<file path="config.mk">
export PLATFORM = asap7
export DESIGN_NAME = wave_sequencer
export DESIGN_NICKNAME = d
export VERILOG_FILES = /design/src/rtl/wave_sequencer.sv
export SDC_FILE = /design/constraint.sdc
export NUM_CORES = 1
export LEC_CHECK = 0
export BUFFER_PORTS_ARGS = -buffer_cell BUFx4_ASAP7_75t_R
export CAP_MARGIN = 5
export CORE_MARGIN = 2.5
export CORE_UTILIZATION = 65
export CORNER = WC
export CTS_CLUSTER_SIZE = 16
export DETAILED_ROUTE_END_ITERATION = 6
export HOLD_SLACK_MARGIN = 5.0
export PLACE_DENSITY = 0.93
export SYNTH_ARGS = -nofsm -noshare
export SYNTH_HDL_FRONTEND = slang
export SYNTH_SLANG_ARGS = --single-unit
</file>
<file path="constraint.sdc">
# times in ps, capacitances in fF
create_clock -name clk -period 2400 [get_ports clk]
set_input_delay 240 -clock clk [delete_from_list [all_inputs] [get_ports clk]]
set_output_delay 240 -clock clk [all_outputs]
set_load 1 [all_outputs]
</file>
<file path="src/rtl/wave_sequencer.sv">
// wave_sequencer: autonomous playlist controller for the waveform-generator datapath.
// A small program table holds {freq, wave, amp, dwell} entries. On start the sequencer
// steps through entries 0..last_idx, pulsing ld and presenting parIn/mux_sel/Amp_Sel to
// the datapath, holding each entry for max(dwell,1)*PRESCALE cycles.
// Optional feature macro: WAVE_SEQ_LOOP_EN -- when defined the playlist wraps to entry 0
// forever (until stop or reset) and done is never pulsed; when undefined the playlist runs
// once, pulses done and returns to idle holding the last entry's outputs.

module wave_sequencer #(
  parameter int unsigned DEPTH    = 8,
  parameter int unsigned DWELL_W  = 16,
  parameter int unsigned PRESCALE = 50000
) (
  input  logic                       clk,
  input  logic                       reset,
  input  logic                       prog_we,
  input  logic [$clog2(DEPTH)-1:0]   prog_addr,
  input  logic [4:0]                 prog_freq,
  input  logic [2:0]                 prog_wave,
  input  logic [1:0]                 prog_amp,
  input  logic [DWELL_W-1:0]         prog_dwell,
  input  logic [$clog2(DEPTH)-1:0]   last_idx,
  input  logic                       start,
  input  logic                       stop,
  output logic                       ld,
  output logic [4:0]                 parIn,
  output logic [2:0]                 mux_sel,
  output logic [1:0]                 Amp_Sel,
  output logic                       busy,
  output logic                       done,
  output logic [$clog2(DEPTH)-1:0]   cur_idx
);

  localparam int unsigned IW = $clog2(DEPTH);
  // Wide enough for (2^DWELL_W - 1) * PRESCALE - 1 without overflow.
  localparam int unsigned CW = DWELL_W + $clog2(PRESCALE);
  localparam logic [CW-1:0] PrescaleW = CW'(PRESCALE);

  typedef enum logic [1:0] {
    StIdle,
    StLoad,
    StDwell,
    StFinish
  } state_e;

  // Program table (not cleared by reset).
  logic [4:0]         freq_tbl  [DEPTH];
  logic [2:0]         wave_tbl  [DEPTH];
  logic [1:0]         amp_tbl   [DEPTH];
  logic [DWELL_W-1:0] dwell_tbl [DEPTH];

  state_e        state_q, state_d;
  logic [IW-1:0] cur_idx_q, cur_idx_d;
  logic [IW-1:0] last_q, last_d;
  logic [CW-1:0] cnt_q, cnt_d;
  logic [4:0]    par_q;
  logic [2:0]    mux_q;
  logic [1:0]    amp_q;

  logic               enter_load;
  logic [2:0]         wave_rd;
  logic [2:0]         wave_safe;
  logic [DWELL_W-1:0] dwell_rd;
  logic [CW-1:0]      dwell_eff;
  logic [CW-1:0]      cnt_load;

  // Table write port: usable in any state, including mid-sequence.
  always_ff @(posedge clk) begin
    if (prog_we) begin
      freq_tbl[prog_addr]  <= prog_freq;
      wave_tbl[prog_addr]  <= prog_wave;
      amp_tbl[prog_addr]   <= prog_amp;
      dwell_tbl[prog_addr] <= prog_dwell;
    end
  end

  // Entry decode: sanitise waveform of the entry about to load, size the dwell of the
  // entry currently in LOAD.
  always_comb begin
    wave_rd   = wave_tbl[cur_idx_d];
    wave_safe = (wave_rd > 3'd5) ? 3'd0 : wave_rd;
    dwell_rd  = dwell_tbl[cur_idx_q];
    dwell_eff = (dwell_rd == '0) ? CW'(1) : CW'(dwell_rd);
    cnt_load  = (dwell_eff * PrescaleW) - CW'(1);
  end

  // Next-state logic for the playlist FSM, index, latched last index and dwell counter.
  always_comb begin
    state_d    = state_q;
    cur_idx_d  = cur_idx_q;
    last_d     = last_q;
    cnt_d      = cnt_q;
    enter_load = 1'b0;
    unique case (state_q)
      StIdle: begin
        if (start && !stop) begin
          state_d    = StLoad;
          cur_idx_d  = '0;
          last_d     = last_idx;
          enter_load = 1'b1;
        end
      end
      StLoad: begin
        if (stop) begin
          state_d = StIdle;
        end else begin
          cnt_d   = cnt_load;
          state_d = StDwell;
        end
      end
      StDwell: begin
        if (stop) begin
          state_d = StIdle;
        end else if (cnt_q == '0) begin
          if (cur_idx_q != last_q) begin
            cur_idx_d  = cur_idx_q + 1'b1;
            state_d    = StLoad;
            enter_load = 1'b1;
          end else begin
            state_d = StFinish;
          end
        end else begin
          cnt_d = cnt_q - 1'b1;
        end
      end
      StFinish: begin
        if (stop) begin
          state_d = StIdle;
        end else begin
`ifdef WAVE_SEQ_LOOP_EN
          // Wrap: pick up a possibly new last_idx for the next pass.
          last_d     = last_idx;
          cur_idx_d  = '0;
          state_d    = StLoad;
          enter_load = 1'b1;
`else
          state_d = StIdle;
`endif
        end
      end
      default: state_d = StIdle;
    endcase
  end

  // State, index and counter registers with synchronous reset.
  always_ff @(posedge clk) begin
    if (reset) begin
      state_q   <= StIdle;
      cur_idx_q <= '0;
      last_q    <= '0;
      cnt_q     <= '0;
    end else begin
      state_q   <= state_d;
      cur_idx_q <= cur_idx_d;
      last_q    <= last_d;
      cnt_q     <= cnt_d;
    end
  end

  // Datapath controls are captured on the edge into LOAD and held otherwise, so a
  // stopped sequence keeps playing the last entry.
  always_ff @(posedge clk) begin
    if (reset) begin
      par_q <= '0;
      mux_q <= '0;
      amp_q <= '0;
    end else if (enter_load) begin
      par_q <= freq_tbl[cur_idx_d];
      mux_q <= wave_safe;
      amp_q <= amp_tbl[cur_idx_d];
    end
  end

  // Output strobes; a stop in the same cycle suppresses ld/done.
  always_comb begin
    ld      = (state_q == StLoad) && !stop;
`ifdef WAVE_SEQ_LOOP_EN
    done    = 1'b0;
`else
    done    = (state_q == StFinish) && !stop;
`endif
    busy    = (state_q != StIdle);
    parIn   = par_q;
    mux_sel = mux_q;
    Amp_Sel = amp_q;
    cur_idx = cur_idx_q;
  end

endmodule

</file>
## Word level (Yosys, flattened, before mapping)

Memory sizes are Yosys's and may differ from the RTL's. A register that Yosys moved wholly into a read port is not among the register bits.
Cells that the tools add are included.
W data, S select, Z words.

- Reductions and logical operators: 12
- $mul: 1
- Eq/ne operators: 9
- Mux-type cells: 25
- Order comparisons: 1
- $add $sub $neg: 3

Operators by type and width:

| kind | number |
|---|---|
| $mux W32 | 3 |
| $pmux W32 S2 | 1 |
| $sub A32 B1 Y32 const B | 2 |
| $logic_not A32 Y1 | 1 |
| $mul A16 B12 Y28 const B | 1 |
| $mux W3 | 6 |
| $logic_not A16 Y1 | 1 |
| $mux W16 | 1 |
| $mux W2 | 5 |
| $ne A2 B2 Y1 const B | 4 |
| $pmux W2 S4 | 1 |
| $mux W1 | 6 |
| $pmux W3 S2 | 1 |
| $eq A2 B2 Y1 const B | 2 |
| $reduce_and A2 Y1 | 2 |
| $reduce_and A4 Y1 | 1 |
| $reduce_bool A2 Y1 | 2 |
| $add A3 B1 Y3 const B | 1 |
| $gt A3 B3 Y1 const B | 1 |
| $logic_and A1 B1 Y1 | 3 |
| $ne A3 B3 Y1 | 1 |
| $ne A3 B3 Y1 const B | 1 |
| $eq A2 B1 Y1 const B | 1 |
| $logic_not A2 Y1 | 1 |
| other kinds (2) | 2 |

- Memories: 4
- Input port bits: 37
- Word-level logic and storage cells: 60
- Bits in writable memories: 208
- Output and inout bits: 16
- Register bits: 43

Memory list:

| name | words | width | read ports | clocked after Yosys merged registers in | write ports | line | RTL |
|---|---|---|---|---|---|---|---|
| dwell_tbl | 8 | 16 | 1 | 1 | 1 | 50 | `logic [DWELL_W-1:0] dwell_tbl [DEPTH];` |
| freq_tbl | 8 | 5 | 1 | 1 | 1 | 47 | `logic [4:0] freq_tbl [DEPTH];` |
| wave_tbl | 8 | 3 | 1 | 0 | 1 | 48 | `logic [2:0] wave_tbl [DEPTH];` |
| amp_tbl | 8 | 2 | 1 | 1 | 1 | 49 | `logic [1:0] amp_tbl [DEPTH];` |

## Logic depth before layout (Yosys ltp)

Gate-level depths: netlist of run 1.
An unclocked memory read counts as a cell.

- Word-level depth: 8
- Depth in mapped cells: 28
- Gate-level depth less buffers: 22

## Worst setup path after synthesis of run 1

No wires, ideal clock.

- Path type: register -> register
- From: register, netlist name cur_idx[1]
- To: register cnt_q[27]
- Cell stages (with the launch flop): 28
- Setup slack: 1,112.9 ps
- Path buffers: 6
- Required time: 2,391.5 ps
- Arrival time: 1,278.6 ps
- Period minus slack after synthesis: 1,287.1 ps
- Cells stage by stage: DFFHQNx1 -> BUFx12f -> BUFx12f -> BUFx6f -> BUFx2 -> OA211x2 -> AO21x1 -> OA21x2 -> OR5x1 -> OA31x2 -> AO21x1 -> BUFx2 -> XOR2x2 -> FAx1 -> INVx1 -> FAx1 -> OR2x2 -> MAJx2 -> MAJx2 -> MAJx2 -> OA21x2 -> OAI21x1 -> INVx1 -> OR4x1 -> AND5x1 -> OR3x1 -> AO32x1 -> BUFx2

RTL lines:

| item | line | RTL |
|---|---|---|
| to (signal assigned) | 156 | `cnt_q <= cnt_d;` |
| to (decl) | 55 | `logic [CW-1:0] cnt_q, cnt_d;` |

==> impl_metrics.yaml, run 1 <==
run:
  maxCapViolations: 0
clock_tree:
  post_cts_hold_buffer_count: 0
  tritoncts.num_buffers: 34
  clock-root-buffer: "BUFx4_ASAP7_75t_R"
  cts.sink_count: 258
  htreeDepth: 2
  clk-insertion-delay-late_ps: 145
  clock_tree.buffer_depth: 3
  cts.repair.resized: 0
  post-cts-setup-buffers: 0
  clkTransAtPathRegs_ps: 22
  cts_tree: "built"
worst_setup_path:
  critPathSlowestCell: "DFFHQNx3_ASAP7_75t_R"
  cp_top_family: "simple AND/OR/NAND/NOR gates"
  critPathLaunchType: "register"
  worst_setup_path_end_kind: "register"
  critPathRequiredTime_ps: 2516
  reg2reg_setup_slack_ps: 872
  path_cells: "BUFx2, NAND2x1, OA211x2, OR3x1, AND2x2, OR4x1, OA31x2, AO21x1, FAx1, INVx1, FAx1, NAND2x1, FAx1, INVx1, AND3x1, AND3x1, AND4x1, AND3x1, AND3x1, OA31x2"
  critical_path_buf_inv_count: 3
  crit_type: "reg -> reg"
  crit_arrival_ps: 1644
  crit_path_max_fanout: 43
  critPathMaxStageDelay_ps: 161
  path_common_cell: "AND3x1_ASAP7_75t_R"
finish:
  commonest_cells_after_routing_fill_and_taps_aside: "AO21x1_ASAP7_75t_R, DFFHQNx1_ASAP7_75t_R, NOR2x1_ASAP7_75t_R"
  finalNonFillerCells: 2116
  utilization_pct: 69.3
  final_common_cell: "AO21x1_ASAP7_75t_R"
  layout-area-overhead-vs-synth_pct: 3.59
  fillers: 1650
  post_route_cells_drive_above_1_share_pct: 28.2
  antenna_diode_count: 0
  final_nets: 2026
sta:
  period_share_pct: 63.7
  clock_skew_ps: 13.4
  max_freq_mhz: 654
  rsz0062_at_grt: "no"
  setup-violations-final: 0
  worstMarginPinSlew_ps: 298
  fin_tns_setup_ps: 0
  period_minus_slack_ps: 1528
  max-slew-margin-rel_pct: 6.83
  final-hold-violation-count: 0
  finalMaxSlewViolations: 0
floorplanning:
  die_w_um: 24.4
  floorplan.die.height_um: 24.4
  die-area_um2: 594
  core-area_um2: 364
  pin_count: 53
  effective_utilization_at_floorplan_pct: 66.9
  placement_rows: 70
placed_design:
  globalplace.congestion: 0.582
  hpwl_um: 3380
  buffers_on_ports: 52
  dpl.cell_count: 2060
pwr:
  power_leakage_uw: 2.85
  p_sw_uw: 280
  power.clock.fraction_pct: 11.5
  max-vdd-ir-drop_mv: 2.64
  internal_power_contribution_uw: 436
  p_sw_share_pct: 38.9
  share_seq_of_total_power_pct: 20.9
  powerDensity_nw_per_um2: 2850
  combinationalPowerShare_pct: 67.6
logic_synthesis:
  nets_in_the_synthesized_netlist: 2045
  syn-instance-count: 1975
  synth_warnings: 1
  seq_area_frac_synth_pct: 30.9
  post_synth.cell_area_avg_um2: 0.123
  synthDominantCellAreaShare_pct: 30.9
  netlist_area_um2: 244
  synthFlopType: "DFFHQNx1_ASAP7_75t_R"
  asyncSetResetFlopFracSynth_pct: 0
  synth.area.top_cells: "DFFHQNx1_ASAP7_75t_R, AO21x1_ASAP7_75t_R, NOR2x1_ASAP7_75t_R, NAND2x1_ASAP7_75t_R, OA211x2_ASAP7_75t_R"
  post_synth_num_cell_types: 44
  cell_type_contributing_the_most_total_cell_area_after_synthesis: "DFFHQNx1_ASAP7_75t_R"
  ys_ff_latch: 258
global_routing:
  first_global_vias: 15600
  grt_max_degree: 55
  gr-usage-all-layers_pct: 9.51
  grt-ovfl-total: 0
  grt_first_pass_wirelength_um: 7630
drt:
  drt-m2-wl_um: 1650
  drt-vias-per-instance: 8.03
  m3WireLength_um: 2400
  m4_wirelength_um: 628
  drt_pass1_iterations: 4
  drcViolationCount: 0
  wl_um: 4790
  detail-route-antenna-nets: 0
  dr.first_iter.drc_count: 430
  vias: 17000
  routed_wire_length_per_instance_um: 2.26
worst_hold_path:
  min_path_type: "reg -> reg"
outcome:
  run_status: "finished clean"
cell usage after synthesis, drive strengths merged (33+ instances only):
| master | n |
|---|---|
| AO21 | 295 |
| DFFHQN | 258 |
| NOR2 | 240 |
| INV | 172 |
| NAND2 | 146 |
| BUF | 125 |
| OA211 | 108 |
| XNOR2 | 80 |
| AND2 | 73 |
| AND3 | 59 |
| OA21 | 56 |
| OR3 | 54 |
| XOR2 | 44 |
| FA | 33 |
sequential cells by signal, indices dropped and copies added (netlist names):
signal and flops:
last_q 3, mux_sel 3, cur_idx 3, cnt_q 32, dwell_tbl 128, wave_tbl 24
amp_tbl 16, state_q 2, Amp_Sel 2, freq_tbl 40, parIn 5
worst register-to-register path, stage delays in order (launching register included):
cell,delay [ps]
DFFHQNx3_ASAP7_75t_R,161
BUFx2_ASAP7_75t_R,162
NAND2x1_ASAP7_75t_R,47
OA211x2_ASAP7_75t_R,70
OR3x1_ASAP7_75t_R,69
AND2x2_ASAP7_75t_R,67
OR4x1_ASAP7_75t_R,70
OA31x2_ASAP7_75t_R,56
AO21x1_ASAP7_75t_R,62
FAx1_ASAP7_75t_R,93
INVx1_ASAP7_75t_R,29
FAx1_ASAP7_75t_R,125
NAND2x1_ASAP7_75t_R,56
FAx1_ASAP7_75t_R,100
INVx1_ASAP7_75t_R,28
AND3x1_ASAP7_75t_R,51
AND3x1_ASAP7_75t_R,57
AND4x1_ASAP7_75t_R,58
AND3x1_ASAP7_75t_R,53
AND3x1_ASAP7_75t_R,45
OA31x2_ASAP7_75t_R,42
area by class of cell:
type / count / area [um^2] / share of cell area, %
inverters: 172 / 7.58 / 3.00
clock buffers: 52 / 7.65 / 3.03
multi-input cells: 1420 / 151 / 59.7
clock inverters: 4 / 0.335 / 0.133
flip-flops and latches: 258 / 75.3 / 29.8
repair buffers: 70 / 6.77 / 2.68
well taps: 140 / 4.08 / 1.62
metrics by stage:
step / setup WS [ps] / instance area, um^2 / hold slack [ps] / total power (uW)
after global routing: 818 / 252 / 98.5 / 744
after floorplan: 1113 / 244 / 96.3 / 591
final: 872 / 252 / 96.3 / 719
after CTS: 889 / 252 / 96.6 / 716
after detailed placement: 888 / 245 / 95.8 / 634
after global placement: 939 / 245 / 95.4 / 625
routing by layer:
layer | vias to the layer above | part of all wire (%) | global-route usage [%]
M1 | 6578 | - | -
M2 | 9165 | 35 | 21.6
M3 | 1146 | 50 | 20.1
M4 | 102 | 13 | 2.51
M5 | 0 | 2.3 | 1.69
M6 | 0 | 0 | 0
M7 | - | 0 | 0
kinds of logic (layout without fill, tap and decap cells):
family,Yosys count,after routing,share of synthesized area (%)
xor+xnor,124,124,8.18
compound gates,566,566,24.4
flops,258,258,30.9
fa+ha+maj,54,54,3.89
simple gates,676,676,25.4
buf+inv,297,298,7.26
power groups by stage:
stage / clock (uW) / sequential [uW] / combinational (uW)
floorplan: 0 / 151 / 439
global placement: 0 / 153 / 472
detailed placement: 0 / 153 / 481
CTS: 82.8 / 150 / 482
global route: 86.5 / 152 / 506
finish: 82.8 / 150 / 486
path summary, 6_finish.rpt:
kind	startpoint	end	cells after the start
max reg2reg	cur_idx[1]$_SDFF_PP0_	cnt_q[18]$_SDFFE_PP0P_	20
max	cur_idx[1]$_SDFF_PP0_	cnt_q[18]$_SDFFE_PP0P_	20
min	mux_sel[1]$_SDFFE_PP0P_	mux_sel[1]$_SDFFE_PP0P_	2
min reg2reg	mux_sel[1]$_SDFFE_PP0P_	mux_sel[1]$_SDFFE_PP0P_	2
Power figures use the tool's default switching activity.
==> run 2: changes to the inputs <==
CORE_UTILIZATION = 63   (was 65)
PLACE_DENSITY = 0.91   (was 0.93)
clock period = 1470 ps   (was 2400 ps; I/O delays follow)
==> run 2 against run 1 <==
- hold slack got worse by 41 ps
- register-to-register slack got worse by 810 ps
- maximum frequency rose by 8.5%
- clock skew fell by 3.2 ps
- clock-buffer cell count fell by 2
- flip-flop and latch count did not move
- largest cell class unchanged
==> impl_metrics.yaml, run 2 (synthesis gave the netlist of run 1 again) <==
worst_hold_path:
  min_to: "amp_tbl[1][0]$_DFFE_PP_"
  min_path_type: "in -> reg"
  whs_path_depth: 2
  hold_start: "prog_amp[0]"
floorplanning:
  die-area_um2: 609
  placement_rows: 72
  floorplan.die.height_um: 24.7
  core-area_um2: 381
  die_w_um: 24.7
  pin_count: 53
  effective_utilization_at_floorplan_pct: 64.0
clock_tree:
  clk-insertion-delay-late_ps: 146
  clock_tree.buffer_depth: 3
  clkTransAtPathRegs_ps: 23
  cts.sink_count: 258
  tritoncts.num_buffers: 34
  post-cts-setup-buffers: 0
  clock-root-buffer: "BUFx4_ASAP7_75t_R"
  cts_tree: "built"
  post_cts_hold_buffer_count: 0
  htreeDepth: 2
  cts.repair.resized: 0
drt:
  drt-m2-wl_um: 1650
  routed_wire_length_per_instance_um: 2.25
  drt-vias-per-instance: 8.04
  wl_um: 4780
  dr.first_iter.drc_count: 389
  m3WireLength_um: 2420
  detail-route-antenna-nets: 0
  highest-signal-layer: "M5"
  vias: 17000
  drcViolationCount: 0
  drt_pass1_iterations: 4
  m4_wirelength_um: 602
worst_setup_path:
  critPathLaunchType: "register"
  critPathSlowestCell: "DFFHQNx3_ASAP7_75t_R"
  worst_setup_path_end_kind: "register"
  reg2reg_setup_slack_ps: 61
  worstReg2RegEnd: "cnt_q[27]$_SDFFE_PP0P_"
  path_cells: "BUFx6f, NAND2x1, OA211x2, OR3x1, AO22x1, OR5x1, OA31x2, AO21x1, XOR2x2, FAx1, INVx1, FAx1, OR2x2, MAJx2, MAJx2, MAJx2, OA21x2, OAI21x1, INVx1, OR4x1, AND5x1, OR3x1, AO32x1"
  critPathRequiredTime_ps: 1603
  reg2regPathDepth: 23
  crit_path_max_fanout: 36
  path_common_cell: "MAJx2_ASAP7_75t_R"
  timing.rr.start: "cur_idx[1]$_SDFF_PP0_"
  critPathMaxStageDelay_ps: 151
  crit_arrival_ps: 1543
  crit_type: "reg -> reg"
finish:
  largest_registers: "dwell_tbl (128), freq_tbl (40), cnt_q (32)"
  antenna_diode_count: 0
  post_route_cells_drive_above_1_share_pct: 28.2
  commonest_cells_after_routing_fill_and_taps_aside: "AO21x1_ASAP7_75t_R, DFFHQNx1_ASAP7_75t_R, NOR2x1_ASAP7_75t_R"
  biggest_register: "dwell_tbl"
  utilization_pct: 66.6
  largest_register_ff_count: 128
  final_nets: 2029
  final_common_cell: "AO21x1_ASAP7_75t_R"
  finalNonFillerCells: 2119
  layout-area-overhead-vs-synth_pct: 4.06
placed_design:
  hpwl_um: 3370
  globalplace.congestion: 0.585
  buffers_on_ports: 52
  dpl.cell_count: 2067
  place_ws_ps: 84.8
sta:
  finalWorstSetupSlack_ps: 60.7
  worstMarginPinSlew_ps: 307
  period_minus_slack_ps: 1409
  final-hold-violation-count: 0
  period_share_pct: 95.9
  max_freq_mhz: 710
  rsz0062_at_grt: "no"
  setup-violations-final: 0
  fin_tns_setup_ps: 0
  clock_skew_ps: 10.2
  finalMaxSlewViolations: 0
  max-slew-margin-rel_pct: 4.06
pwr:
  max-vdd-ir-drop_mv: 3.69
  power_leakage_uw: 2.88
  powerDensity_nw_per_um2: 4650
  finalPower_uw: 1180
global_routing:
  grt-ovfl-total: 0
  grt_first_pass_wirelength_um: 7610
  grt_max_degree: 53
  gr-usage-all-layers_pct: 9.16
  first_global_vias: 15600
outcome:
  run_status: "finished clean"
run:
  maxCapViolations: 0
==> run 2: changes by cell type in the layout (fill, tap and decap cells not counted), sizes merged <==
| cell | before | now |
|---|---|---|
| INV | 176 | 173 |
| CKINVDC | 0 | 1 |
| BUF | 122 | 123 |
==> run 2: final cells by class <==
cell class / count / area [um^2]
Clock buffer: 50 / 8.02
Inverter: 172 / 7.58
Timing Repair Buffer: 73 / 7.33
Sequential cell: 258 / 75.3
Clock inverter: 2 / 0.423
Fill cell: 1711 / 127
Multi-Input combinational cell: 1420 / 151
Tap cell: 144 / 4.20
==> run 2: worst max path at each step <==
stage / start / endpoint / slack, ps / cells past startpoint
2_1_floorplan: cur_idx[1]$_SDFF_PP0_ / cnt_q[27]$_SDFFE_PP0P_ / 183 / 27
3_3_place_gp: cur_idx[1]$_SDFF_PP0_ / cnt_q[18]$_SDFFE_PP0P_ / 121 / 20
3_5_place_dp: cur_idx[1]$_SDFF_PP0_ / cnt_q[27]$_SDFFE_PP0P_ / 85 / 23
4_1_cts: cur_idx[1]$_SDFF_PP0_ / cnt_q[27]$_SDFFE_PP0P_ / 74 / 23
5_1_grt: cur_idx[1]$_SDFF_PP0_ / cnt_q[18]$_SDFFE_PP0P_ / 18 / 20
6_report: cur_idx[1]$_SDFF_PP0_ / cnt_q[27]$_SDFFE_PP0P_ / 61 / 23
==> run 2: power breakdown <==
part	internal (uW)	leakage, uW	total, uW	switching (uW)
Sequential	218	0.766	245	27.0
Clock	82.2	0.154	140	58.1
Combinational	419	1.96	795	374
==> run 2: through the flow <==
step / cell area (um^2) / hold slack, ps
final: 254 / 54.9
after global routing: 254 / 43.6
after CTS: 254 / 49.5
after detailed placement: 245 / 97.9
after global placement: 245 / 95.8
after floorplan: 244 / 96.3
==> run 2: critical path, delay by kind of cell (launching register included) <==
kind                       cells  cell delay (ps)
xor gates and xnor gates       1               69
buffers and inverters          3              126
DFF                            1              151
and+or+nand+nor                7              381
adders and majority gates      5              326
AOI/OAI and AO/OA              7              333
==> run 2: per-layer routing <==
layer / up-vias / GRT usage, %
M6: 0 / 0
M5: 0 / 1.63
M7: - / 0
M3: 1105 / 19.4
M1: 6579 / -
M2: 9248 / 20.7
M4: 105 / 2.40
